===== src/rtl/instr_prefetch_queue.sv =====
// Prefetch stage: issues IM reads ahead of the core and buffers PC-tagged words in a small FIFO.
// A redirect flushes queued and in-flight words, then fetch restarts at redirect_pc.
module instr_prefetch_queue #(
  parameter int DataSize = 32,
  parameter int MemSize  = 10,
  parameter int Depth    = 4
) (
  input  logic                    clk,
  input  logic                    reset,
  output logic                    IM_enable,
  output logic                    IM_read,
  output logic                    IM_write,
  output logic [MemSize-1:0]      IM_address,
  input  logic [DataSize-1:0]     IM_out,
  output logic [DataSize-1:0]     instruction,
  output logic [MemSize-1:0]      instr_pc,
  output logic                    instr_valid,
  input  logic                    instr_ready,
  input  logic                    redirect,
  input  logic [MemSize-1:0]      redirect_pc,
  output logic [$clog2(Depth):0]  count
);

  localparam int PW = $clog2(Depth);
  localparam int CW = PW + 1;
  localparam int OW = CW + 1;
  localparam logic [CW-1:0] LP_FULL    = CW'(Depth);
  localparam logic [OW-1:0] LP_OCC_LIM = OW'(Depth);

  typedef enum logic [1:0] {
    ST_IDLE  = 2'd0,
    ST_RUN   = 2'd1,
    ST_FLUSH = 2'd2
  } state_t;

  state_t              r_state;
  logic [MemSize-1:0]  r_fetch_pc;
  logic [MemSize-1:0]  r_pend_pc;
  logic                r_inflight;
  logic [CW-1:0]       r_count;
  logic [PW-1:0]       r_wr_ptr;
  logic [PW-1:0]       r_rd_ptr;
  logic [DataSize-1:0] r_mem_dat [Depth];
  logic [MemSize-1:0]  r_mem_pc  [Depth];

  logic                w_issue;
  logic                w_push;
  logic                w_pop;
  logic                w_valid;
  logic [OW-1:0]       w_occ;

  // Occupancy includes the word still in flight so a full FIFO can never be overrun.
  assign w_occ   = {1'b0, r_count} + {{CW{1'b0}}, r_inflight};
  assign w_valid = (r_count != '0);
  assign w_issue = (r_state == ST_RUN) && !redirect && (w_occ < LP_OCC_LIM);
  assign w_push  = r_inflight && (r_state != ST_FLUSH) && !redirect;
  assign w_pop   = w_valid && instr_ready && !redirect;

  always_ff @(posedge clk or negedge reset) begin
    if (!reset) begin
      r_state <= ST_IDLE;
    end else begin
      case (r_state)
        ST_IDLE:  r_state <= ST_RUN;
        ST_RUN:   if (redirect) r_state <= ST_FLUSH;
        ST_FLUSH: if (!redirect) r_state <= ST_RUN;
        default:  r_state <= ST_IDLE;
      endcase
    end
  end

  always_ff @(posedge clk or negedge reset) begin
    if (!reset) begin
      r_fetch_pc <= '0;
      r_pend_pc  <= '0;
      r_inflight <= 1'b0;
    end else begin
      r_inflight <= w_issue;
      if (redirect) begin
        r_fetch_pc <= redirect_pc;
      end else if (w_issue) begin
        r_fetch_pc <= r_fetch_pc + MemSize'(1);
        r_pend_pc  <= r_fetch_pc;
      end
    end
  end

  always_ff @(posedge clk or negedge reset) begin
    if (!reset) begin
      r_count  <= '0;
      r_wr_ptr <= '0;
      r_rd_ptr <= '0;
    end else if (redirect) begin
      r_count  <= '0;
      r_wr_ptr <= '0;
      r_rd_ptr <= '0;
    end else begin
      if (w_push) r_wr_ptr <= r_wr_ptr + PW'(1);
      if (w_pop)  r_rd_ptr <= r_rd_ptr + PW'(1);
      if (w_push && !w_pop) begin
        r_count <= r_count + CW'(1);
      end else if (!w_push && w_pop) begin
        r_count <= r_count - CW'(1);
      end
    end
  end

  always_ff @(posedge clk or negedge reset) begin
    if (!reset) begin
      for (int i = 0; i < Depth; i++) begin
        r_mem_dat[i] <= '0;
        r_mem_pc[i]  <= '0;
      end
    end else if (w_push) begin
      r_mem_dat[r_wr_ptr] <= IM_out;
      r_mem_pc[r_wr_ptr]  <= r_pend_pc;
    end
  end

  assign IM_read     = w_issue;
  assign IM_enable   = w_issue;
  assign IM_write    = 1'b0;
  assign IM_address  = r_fetch_pc;
  assign instruction = r_mem_dat[r_rd_ptr];
  assign instr_pc    = r_mem_pc[r_rd_ptr];
  assign instr_valid = w_valid;
  assign count       = r_count;

  always @(posedge clk) begin
    if (reset) begin
      assert (!(w_push && !w_pop && (r_count == LP_FULL)));
      assert (!(w_pop && (r_count == '0)));
    end
  end

endmodule

===== config.mk =====
export PLATFORM = asap7
export DESIGN_NAME = instr_prefetch_queue
export DESIGN_NICKNAME = d
export VERILOG_FILES = /design/src/rtl/instr_prefetch_queue.sv
export SDC_FILE = /design/constraint.sdc
export NUM_CORES = 1
export LEC_CHECK = 0
export BUFFER_PORTS_ARGS = -buffer_cell BUFx2_ASAP7_75t_R
export CORE_UTILIZATION = 37
export CORNER = TC
export CTS_BUF_LIST = BUFx4_ASAP7_75t_R
export CTS_CLUSTER_DIAMETER = 15
export CTS_CLUSTER_SIZE = 10
export DETAILED_ROUTE_END_ITERATION = 8
export PLACE_DENSITY = 0.53
export SLEW_MARGIN = 5
export SYNTH_ARGS = -nofsm -noshare
export SYNTH_HDL_FRONTEND = slang
export SYNTH_SLANG_ARGS = --single-unit

===== constraint.sdc =====
# times in ps, capacitances in fF
create_clock -name clk -period 765 [get_ports clk]
set_input_delay 153 -clock clk [delete_from_list [all_inputs] [get_ports clk]]
set_output_delay 153 -clock clk [all_outputs]
set_load 0.5 [all_outputs]

# Word-level counts from Yosys, hierarchy flattened
# Cells that the tools add are included.
[classes]
reduce_logical = 20
bitwise = 3
n_mux = 24
add_sub_neg = 6
eq_ne = 5
n_lt_le_gt_ge = 4
[ops]
columns = ["cell", "count"]
rows = [
  ["bitwise mux 128 bit", 1],
  ["2-to-1 mux 32 bit", 3],
  ["binary-select mux 32 bit (select 2 bit)", 1],
  ["demux 32 bit (select 2 bit)", 1],
  ["2-to-1 mux 10 bit", 5],
  ["bitwise mux 40 bit", 1],
  ["binary-select mux 10 bit (select 2 bit)", 1],
  ["demux 10 bit (select 2 bit)", 1],
  ["2-to-1 mux 2 bit", 6],
  ["adder 10 x 1 -> 10 bit (second input constant)", 1],
  ["logical AND 1 bit", 9],
  ["2-to-1 mux 3 bit", 3],
  [">= comparator 3 bit (second input constant)", 2],
  ["!= test 2 bit (second input constant)", 3],
  ["inverter 2 -> 3 bit", 2],
  ["case mux 2 bit (3 select lines)", 1],
  ["nonzero test 2 bit", 3],
  ["nonzero test 3 bit", 2],
  ["adder 2 x 1 -> 2 bit (second input constant)", 2],
  ["adder 3 x 1 -> 4 bit", 1],
  ["less-than comparator 4 x 3 -> 1 bit (second input constant)", 1],
  ["AND reduction 2 bit", 2],
  ["adder 3 x 1 -> 3 bit (second input constant)", 1],
  ["logical NOT 1 bit", 3],
  ["other kinds (6)", 6],
]
[word_totals]
ff_bits = 198
output_inout_bits = 59
in_bits = 46

# Logic depth before layout (Yosys ltp)
# Gate-level depths: netlist (run 1).
[logic_depth]
depth_word = 8
depth_mapped = 8
mapped_depth_nobuf = 7

# Worst setup path after synthesis (run 1)
# No wires, ideal clock.
[synth_path]
path_kind = "input-to-output"
start = "input port redirect"
end = "output port IM_read"
required_time_ps = 612.0
path_stages = 5
setup_slack_ps = 330.7
arrival_ps = 281.3
cell_sequence = "OR5x1 -> BUFx6f -> INVx8 -> BUFx4f -> BUFx2"
[synth_via]
elab_chain_cells = 3
[synth_lines]
columns = ["element", "line", "source"]
rows = [
  ["start: declaration", "19", "input logic redirect,"],
  ["logical NOT 1 bit", "n/a", ""],
  ["logical AND 1 bit (2 in series)", "55", "assign w_issue = (r_state == ST_RUN) && !redirect && (w_occ < LP_OCC_LIM);"],
  ["end: declaration", "11", "output logic IM_read,"],
]
# No other way between the ends.

# Worst setup path after layout (run 1)
[layout_path]
start = "register r_rd_ptr[0]"
end = "output port instr_pc[2]"
[layout_via]
elab_chain_cells = 4
[layout_lines]
columns = ["element", "line", "source"]
rows = [
  ["start: declaration", "42", "logic [PW-1:0] r_rd_ptr;"],
  ["start signal: assignment", "99", "if (w_pop) r_rd_ptr <= r_rd_ptr + PW'(1);"],
  ["inverter 2 -> 3 bit (implied by the code)", "125", "assign instr_pc = r_mem_pc[r_rd_ptr];"],
  ["binary-select mux 10 bit (select 2 bit)", "125", ""],
  ["2-to-1 mux 10 bit (implied by the code) (2 in series)", "125", ""],
  ["end: declaration", "16", "output logic [MemSize-1:0] instr_pc,"],
]
# No other way between the ends. The select of a mux whose other input is x is not followed.

==> run_results.csv, run 1 <==
group,metric,value,unit
routing,drc_errors,0,
timing,hold_viol_final,0,
cts,post_cts_resized,0,
worst_setup_path,worstSetupPathType,"flop to primary output",
synth,synthArstFlopShare,100.0,%
worst_setup_path,crit_required,612,ps
worst_setup_path,ff2ff_path_depth,7,
global_route,grt-ovfl-total,0,
global_route,grt_pass1_vias,8866,
synth,netlist_area,145.9,um2
floorplan,initial_core_util,37.34,%
synth,synth_xor_area_share,0.6597,%
synth,synth_flop_cell,"DFFASRHQNx1",
synth,ys_ff_latch,198,
hold_path,hp-start,"r_mem_pc[24]$_DFFE_PN0P_",
worst_setup_path,crit_path_start_kind,"flop",
routing,m3_wirelength,1480,um
hold_path,hold-path-endpoint,"r_mem_pc[24]$_DFFE_PN0P_",
final_layout,layoutNonFillerInstCount,1430,
synth,ys_warn_count,1,
floorplan,rows,73,
routing,wirelength,3098,um
synth,yosys.area_share.simple,18.46,%
synth,synth_top_cell_area_share,51.46,%
synth,synth_common_cells,"AO21x1, DFFASRHQNx1, AND2x2",
routing,wl_per_cell,2.166,um
synth,synthAdderAreaFrac,0.2299,%
synth,synth_compound_gate_area_share,22.30,%
global_route,grt.total_usage,7.980,%
floorplan,pin_count,105,
floorplan,die_area,477.6,um2
placement,gp_congestion,0.5348,
timing,grt_setup_unrepaired,"no",
hold_path,min_path_type,"flop to flop",
cts,cts_sinks,198,
worst_setup_path,path_max_fanout,55,
cts,cts_setup_buffers,0,
synth,synth_cells,1015,
timing,fin_crit_sh,75.48,%
worst_setup_path,critPathArrivalTime,424,ps
synth,synth_area_leader_cell,"DFFASRHQNx1",
pwr,cellPowerDensity,7337,nW/um2
timing,clock-skew-final,5.925,ps
synth,synth_cell_type_count,34,
cts,clock_latency,78,ps
floorplan,core_area,390.6,um2
final_layout,n_fill_cell,2108,
final_layout,diodes,0,
timing,relSlewSlack,25.71,%
worst_setup_path,r2r-start,"count[1]$_DFFE_PN0P_",
pwr,power.leakage,115.8,nW
cts,numCtsBuffers,17,
global_route,grt_pass1_wl,4799,um
worst_setup_path,reg2reg_to,"IM_address[9]$_DFFE_PN0P_",
synth,synth_comb_area_leader,"compound AO/OA/AOI/OAI gates",
final_layout,area_growth,12.77,%
cts,cts_tree,"built",
cts,root_buffer,"BUFx4",
synth,yosysMostFrequentCell,"AO21x1",
timing,tightest_slew,237.7,ps
cts,clk_path_buf_depth,2,
floorplan,fp.dieW,21.85,um
cts,htree_levels,4,
routing,ant_nets,0,
status,outcome,"completed",
synth,yosysSeqAreaShare,51.46,%
cts,clk_pin_slew,28,ps
pwr,peakVddDrop,2953,uV
timing,period_needed,577.4,ps
worst_setup_path,regToRegSetupSlack,386,ps
routing,vias,9708,
placement,place_inst,1404,
routing,wl_m4,201,um
synth,ys_top_cells_by_area,"DFFASRHQNx1, AO21x1, AND2x2",
timing,fmax,1732,MHz
global_route,grt_max_degree,94,
timing,fin_setup_tns,0,ps
routing,first_pass_iters,4,
floorplan,die_h,21.85,um
placement,dp_hpwl,1846,um
final_layout,final_nets,1324,
worst_setup_path,worst_setup_path_end_kind,"primary output",
hold_path,hold_path_depth,1,
placement,port_buffers,103,
final_layout,drive_gt1_share,25.78,%
synth,avgSynthCellArea,0.1437,um2
timing,maxSlewViolCount,0,
timing,final-setup-viol-count,0,
cts,cts_hold_buf,0,
routing,drt_iter0_drc,166,
job,cap_violations,0,
routing,wl_m2,1344,um
routing,vias_per_cell,6.789,
critical path: stages (launching register included):
cell         delay (ps)
DFFASRHQNx1          71
BUFx3                78
INVx1               107
OAI21x1              32
AO21x1               29
BUFx2                21
how the worst max path moves through the flow:
stage	cells after the start	endpoint	from
after global routing	5	instr_pc[2]	r_rd_ptr[0]$_DFFE_PN0P_
after CTS	5	instr_pc[1]	r_rd_ptr[0]$_DFFE_PN0P_
final	5	instr_pc[2]	r_rd_ptr[0]$_DFFE_PN0P_
after detailed placement	4	IM_enable	redirect
after floorplan	5	IM_read	redirect
after global placement	4	IM_enable	redirect
stage by stage:
step / power (mW) / instance area, um2 / setup slack [ps] / hold WS, ps / util (%)
global route: 1.264 / 164.5 / 156.0 / 57.06 / 42.11
floorplan: 0.9513 / 154.5 / 330.7 / 54.61 / -
finish: 1.207 / 164.5 / 187.6 / 54.79 / 42.11
global placement: 1.076 / 162.1 / 216.8 / 56.42 / 41.49
CTS: 1.220 / 164.5 / 174.3 / 55.37 / 42.11
detailed placement: 1.079 / 162.1 / 214.5 / 56.71 / 41.49
flip-flops by register name (all words and copies together), names as in the netlist:
signal and count:
r_inflight 1, r_mem_pc 40, r_mem_dat 128, r_pend_pc 10, count 3, r_wr_ptr 2, r_rd_ptr 2, r_state 2
IM_address 10
cell type report:
class | count | area [um2] | area share, %
Clock buffer | 19 | 1.939 | 1.179
Clock inverter | 7 | 0.4666 | 0.2837
Inverter | 99 | 4.432 | 2.695
Multi-Input combinational cell | 646 | 60.75 | 36.94
Sequential cell | 198 | 75.06 | 45.63
Tap cell | 146 | 4.257 | 2.588
Tie cell | 199 | 8.704 | 5.292
Timing Repair Buffer | 116 | 8.865 | 5.390
logic make-up (layout without fill, tap and decap cells):
logic type	after synthesis	in the layout
AOI/OAI and AO/OA	335	335
xor gates and xnor gates	6	6
adders and majority gates	2	2
buffers and inverters	169	241
DFF	198	198
other	2	199
and+or+nand+nor	303	303
per-layer routing:
layer  GRT usage (%)  vias up  share of wire, %
M1                 -     3633                 -
M7                 0        -                 0
M4             2.130       69               6.5
M2             19.46     5633                43
M5             1.920        0               2.3
M6                 0        0                 0
M3             15.64      373                48
cell usage in the layout, fill, tap and decap left out, types with 2 or more instances in the layout:
cell type	instances
AO21x1	216
NAND3x1	2
AND2x2	103
XNOR2x2	4
OR2x2	11
AND3x1	7
AND4x1	3
XOR2x2	2
OA211x2	44
AO32x1	5
BUFx6f	3
DFFASRHQNx1	198
TIEHIx1	198
BUFx4	19
OR3x1	7
OR4x1	5
INVx2	4
BUFx2	102
OA21x2	20
AO21x2	2
AO221x1	2
INVx1	98
BUFx3	10
AOI21x1	35
INVx3	2
NOR2x1	98
OAI21x1	10
NAND2x1	64
power breakdown:
group / switching [mW] / internal [mW]
clock: 0.0964 / 0.0476
sequential: 0.0908 / 0.442
combinational: 0.247 / 0.283
Note: power is estimated with default switching activity, not from simulation.
==> run 2, diff against run 1 <==
clock period = 575 ps   (was 765 ps; I/O delays follow)
==> run 2 against run 1 <==
Effect of this change: sequential power rose by 33%; wire length fell by 0.32%; combinational power rose by 34%; largest power group unchanged; final cell count rose by 0.49%; total power rose by 34%; core utilization rose by 0.20 points; first-iteration DRC count rose by 59%; clock skew rose by 1.0 ps; flip-flop and latch count did not move.
==> run_results.csv, run 2 (synthesized netlist as in run 1, its figures left out) <==
group,metric,value,unit
status,outcome,"completed",
final_layout,largest_reg_flops,128,
cts,cts_hold_buf,0,
timing,fmax,2060,MHz
worst_setup_path,critPathArrivalTime,370,ps
cts,post_cts_resized,0,
worst_setup_path,worstSetupPathType,"flop to primary output",
routing,wl_per_cell,2.149,um
final_layout,layoutNonFillerInstCount,1437,
routing,m3_wirelength,1481,um
floorplan,core_area,390.6,um2
pwr,cellPowerDensity,9821,nW/um2
routing,first_pass_iters,3,
worst_setup_path,path_max_fanout,159,
cts,cts_sinks,198,
routing,vias_per_cell,6.752,
routing,drt_iter0_drc,264,
timing,relSlewSlack,26.28,%
pwr,p_sw,0.5927,mW
floorplan,fp.dieW,21.85,um
floorplan,die_h,21.85,um
cts,root_buffer,"BUFx4",
floorplan,rows,73,
cts,htree_levels,4,
final_layout,largest_register,"r_mem_dat",
worst_setup_path,cp_num_buf_inv,2,
final_layout,diodes,0,
worst_setup_path,worst_setup_path_end_kind,"primary output",
timing,hold_viol_final,0,
final_layout,mostFrequentLayoutCell,"AO21x1",
placement,dp_hpwl,1849,um
cts,cts_setup_buffers,0,
timing,period_needed,485.4,ps
routing,vias,9702,
global_route,grt_max_degree,160,
timing,tightest_slew,235.9,ps
worst_setup_path,path_cells,"BUFx10 -> NAND2x1 -> OA211x2 -> AO21x1 -> BUFx2",
cts,clk_path_buf_depth,2,
routing,ant_nets,0,
global_route,grt_use_m2,19.77,%
global_route,gr-usage-m4,2.155,%
timing,grt_setup_unrepaired,"no",
final_layout,drive_gt1_share,26.18,%
pwr,switching_share,36.52,%
pwr,power.leakage,117.1,nW
cts,clock_latency,81,ps
worst_setup_path,max_stage_delay,69,ps
timing,maxSlewViolCount,0,
pwr,power_frac_comb,43.6,%
pwr,p_seq_share,43.6,%
final_layout,largestRegisters,"r_mem_dat: 128 flops, r_mem_pc: 40 flops",
pwr,peakVddDrop,2465,uV
placement,gp_congestion,0.5387,
placement,place_inst,1405,
worst_setup_path,crit_path_start_kind,"flop",
hold_path,min_path_type,"input pin to asynchronous set/reset pin",
global_route,grt.total_usage,7.964,%
routing,drc_errors,0,
job,cap_violations,0,
global_route,use_m3,15.46,%
floorplan,die_area,477.6,um2
final_layout,final_nets,1325,
timing,whs,40.36,ps
timing,fin_crit_sh,84.42,%
timing,final-setup-viol-count,0,
final_layout,area_growth,13.30,%
global_route,busiest_layer,"M2",
cts,numCtsBuffers,17,
global_route,grt-ovfl-total,0,
worst_setup_path,crit_required,460,ps
timing,clock-skew-final,6.959,ps
floorplan,initial_core_util,37.34,%
final_layout,final_cell_mix,"AO21x1, DFFASRHQNx1, TIEHIx1",
placement,port_buffers,103,
timing,worst_slack,89.60,ps
global_route,grt_pass1_wl,4798,um
timing,fin_setup_tns,0,ps
global_route,grt_pass1_vias,8871,
worst_setup_path,slowest_stage,"DFFASRHQNx1",
worst_setup_path,cp_top_family,"buffers and inverters",
pwr,clkPwrFrac,12.8,%
placement,place_ws,139.1,ps
routing,wl_m4,210,um
cts,clk_pin_slew,29,ps
routing,wl_m2,1339,um
pwr,internal_power,1.030,mW
floorplan,pin_count,105,
routing,wirelength,3088,um
cts,cts_tree,"built",
==> run 2: cell types whose count changed in the layout (fill, tap and decap cells not counted), moves of 2 or more <==
cell,change
INVx4,+3
BUFx3,-2
BUFx6f,+2
INVx3,+2
==> run 2: path summary, 6_finish.rpt <==
check | start | to | slack (ps) | depth (start not counted)
worst max-delay path | r_rd_ptr[0]$_DFFE_PN0P_ | instruction[18] | 90 | 5
worst min-delay path | reset | r_mem_dat[78]$_DFFE_PN0P_ | 40 | 1
worst max register to register | r_state[1]$_DFFE_PN0P_ | r_mem_dat[103]$_DFFE_PN0P_ | 212 | 5
worst min register to register | r_mem_pc[21]$_DFFE_PN0P_ | r_mem_pc[21]$_DFFE_PN0P_ | 55 | 1
max in group asynchronous | reset | r_pend_pc[5]$_DFFE_PN0P_ | 364 | 2
min in group clk | r_mem_pc[21]$_DFFE_PN0P_ | r_mem_pc[21]$_DFFE_PN0P_ | 55 | 1
==> run 2: power groups by stage <==
stage               Sequential [mW]  Clock (mW)  Combinational (mW)
floorplan                     0.706           0               0.560
finish                        0.708       0.207               0.708
CTS                           0.709       0.213               0.717
detailed placement            0.722           0               0.714
global route                  0.719       0.226               0.755
global placement              0.722           0               0.710
==> run 2: area by class of cell <==
class | count | area (um2)
fillers | 2077 | 225.3
flip-flops and latches | 198 | 75.06
multi-input cells | 646 | 60.75
repair buffers | 117 | 9.185
tie cells | 199 | 8.704
inverters | 99 | 4.432
well taps | 146 | 4.257
clock buffers | 18 | 1.837
clock inverters | 14 | 1.035
==> run 2: stage by stage <==
| step | util, % | power, mW | instance area [um2] |
|---|---|---|---|
| final | 42.31 | 1.623 | 165.3 |
| after global routing | 42.31 | 1.699 | 165.3 |
| after CTS | 42.31 | 1.639 | 165.3 |
| after detailed placement | 41.57 | 1.436 | 162.4 |
| after global placement | 41.57 | 1.432 | 162.4 |
| after floorplan | - | 1.266 | 154.5 |
==> run 2: worst register-to-register path, delay by kind of cell (launching register included) <==
kind,cells,stage delay [ps]
flops,1,75
simple gates,1,80
compound gates,2,92
buf+inv,2,99
==> run 2: metal layers <==
layer / part of all wire [%] / up-vias
M3: 48 / 412
M1: - / 3641
M4: 6.8 / 63
M5: 1.8 / 0
M2: 43 / 5586
M6: 0 / 0
M7: 0 / -
==> run 3, diff against run 2 <==
PLACE_DENSITY = 0.55   (was 0.53)
clock period = 415 ps   (was 575 ps; I/O delays follow)
==> run 3 against run 2 <==
Effect of this change: largest cell class unchanged; die area unchanged; critical path depth up 1; sequential share of layout area down 0.35 points; final area up 0.77%; total power up 40%; combinational power up 40%; sequential power up 39%; flip-flop and latch count unchanged.
==> run_results.csv, run 3 (synthesized netlist as in run 1, its figures left out) <==
group,metric,value,unit
final_layout,largest_register,"r_mem_dat",
placement,place_inst,1411,
worst_setup_path,path_max_fanout,71,
worst_setup_path,cp-startpoint,"r_rd_ptr[0]$_DFFE_PN0P_",
timing,whs,10.56,ps
routing,ant_nets,0,
worst_setup_path,r2r-start,"r_state[1]$_DFFE_PN0P_",
routing,wl_per_cell,2.134,um
timing,fin_crit_sh,96.27,%
floorplan,core_area,390.6,um2
pwr,power.leakage,119.3,nW
final_layout,final_cell_mix,"AO21x1, DFFASRHQNx1, TIEHIx1",
global_route,grt_max_degree,89,
cts,clock_latency,80,ps
floorplan,fp.dieW,21.85,um
hold_path,min_path_type,"input pin to asynchronous set/reset pin",
timing,relSlewSlack,54.68,%
timing,fin_setup_tns,0,ps
timing,grt_setup_unrepaired,"yes",
final_layout,final_nets,1332,
pwr,cellPowerDensity,13610,nW/um2
routing,drt_iter0_drc,229,
timing,final-setup-viol-count,0,
worst_setup_path,crit_path_start_kind,"flop",
worst_setup_path,crit_required,332,ps
cts,root_buffer,"BUFx4",
floorplan,pin_count,105,
timing,hold_viol_final,0,
global_route,grt.total_usage,7.946,%
cts,clk_path_buf_depth,2,
final_layout,area_growth,14.17,%
final_layout,mostFrequentLayoutCell,"AO21x1",
floorplan,initial_core_util,37.34,%
placement,place_ws,81.24,ps
routing,vias_per_cell,6.694,
cts,clk_pin_slew,32,ps
cts,numCtsBuffers,17,
floorplan,die_h,21.85,um
placement,gp_congestion,0.5361,
final_layout,diodes,0,
global_route,grt-ovfl-total,0,
job,cap_violations,0,
timing,period_needed,399.5,ps
placement,port_buffers,103,
timing,tightest_slew,145.0,ps
floorplan,rows,73,
routing,wirelength,3082,um
routing,vias,9666,
timing,maxSlewViolCount,0,
cts,cts_sinks,198,
global_route,grt_pass1_vias,8847,
cts,htree_levels,4,
worst_setup_path,critPathArrivalTime,317,ps
worst_setup_path,worstSetupPathType,"flop to primary output",
timing,clock-skew-final,6.365,ps
timing,fmax,2503,MHz
routing,drc_errors,0,
final_layout,largest_reg_flops,128,
global_route,grt_pass1_wl,4820,um
pwr,peakVddDrop,3047,uV
cts,cts_tree,"built",
placement,dp_hpwl,1890,um
final_layout,drive_gt1_share,26.89,%
timing,worst_slack,15.48,ps
worst_setup_path,worst_setup_path_end_kind,"primary output",
final_layout,layoutNonFillerInstCount,1444,
routing,first_pass_iters,5,
status,outcome,"completed",
final_layout,largestRegisters,"r_mem_dat: 128 flops, r_mem_pc: 40 flops",
floorplan,die_area,477.6,um2
==> run 3: cell types whose count changed in the layout (fill, tap and decap cells not counted), sizes merged <==
cell / delta
BUF: +11
INV: -4
==> run 3: per-stage QoR <==
| stage | power, mW | cell area [um2] | utilization, % |
|---|---|---|---|
| 4_1_cts | 2.277 | 166.1 | 42.51 |
| 5_1_grt | 2.371 | 166.5 | 42.63 |
| 2_1_floorplan | 1.753 | 154.5 | - |
| 3_3_place_gp | 1.986 | 163.0 | 41.74 |
| 6_report | 2.267 | 166.5 | 42.63 |
| 3_5_place_dp | 1.991 | 163.0 | 41.74 |
==> run 3: critical path, stage by stage, from the launching register on <==
cell and delay [ps]:
DFFASRHQNx1 68, BUFx3 26, BUFx16f 31, NAND2x1 14, OA211x2 36, AO21x1 24
BUFx2 20
==> run 3: area by class of cell <==
cell class | count | area, um2
tap | 146 | 4.257
timing repair buffer | 124 | 10.18
tie | 199 | 8.704
fill | 2086 | 224.1
multi-input combinational | 646 | 60.93
clock inverter | 10 | 0.6998
inverter | 99 | 4.461
sequential | 198 | 75.06
clock buffer | 22 | 2.245
==> run 3: power by group <==
| part | internal (mW) | total, mW | switching (mW) |
|---|---|---|---|
| registers | 0.813 | 0.982 | 0.168 |
| logic | 0.533 | 0.993 | 0.461 |
| clock network | 0.103 | 0.292 | 0.189 |
| total | 1.45 | 2.27 | 0.818 |
==> run 3: worst paths after layout <==
kind                                             end  slack [ps]  cells after the start
max                                  instruction[26]          15                      6
min                        r_mem_dat[17]$_DFFE_PN0P_          11                      1
max reg2reg                r_mem_dat[64]$_DFFE_PN0P_         101                      5
min reg2reg                 r_mem_pc[23]$_DFFE_PN0P_          54                      1
max in group asynchronous   r_pend_pc[9]$_DFFE_PN0P_         281                      2
min in group clk             r_wr_ptr[1]$_DFFE_PN0P_          23                      2
==> run 3: per-layer routing <==
layer	routed length (um)	up-vias	track usage, %
M7	0	-	0
M6	0	0	0
M5	56	0	1.549
M4	213	65	2.560
M3	1475	385	15.48
M2	1336	5561	19.38
M1	-	3655	-
==> run 3: what timing repair did <==
action,in CTS,in global routing
setup buffers,0,1
pin swaps,0,1
gates resized for setup,3,10
endpoints found under the setup margin,30,35
hold buffers,0,0
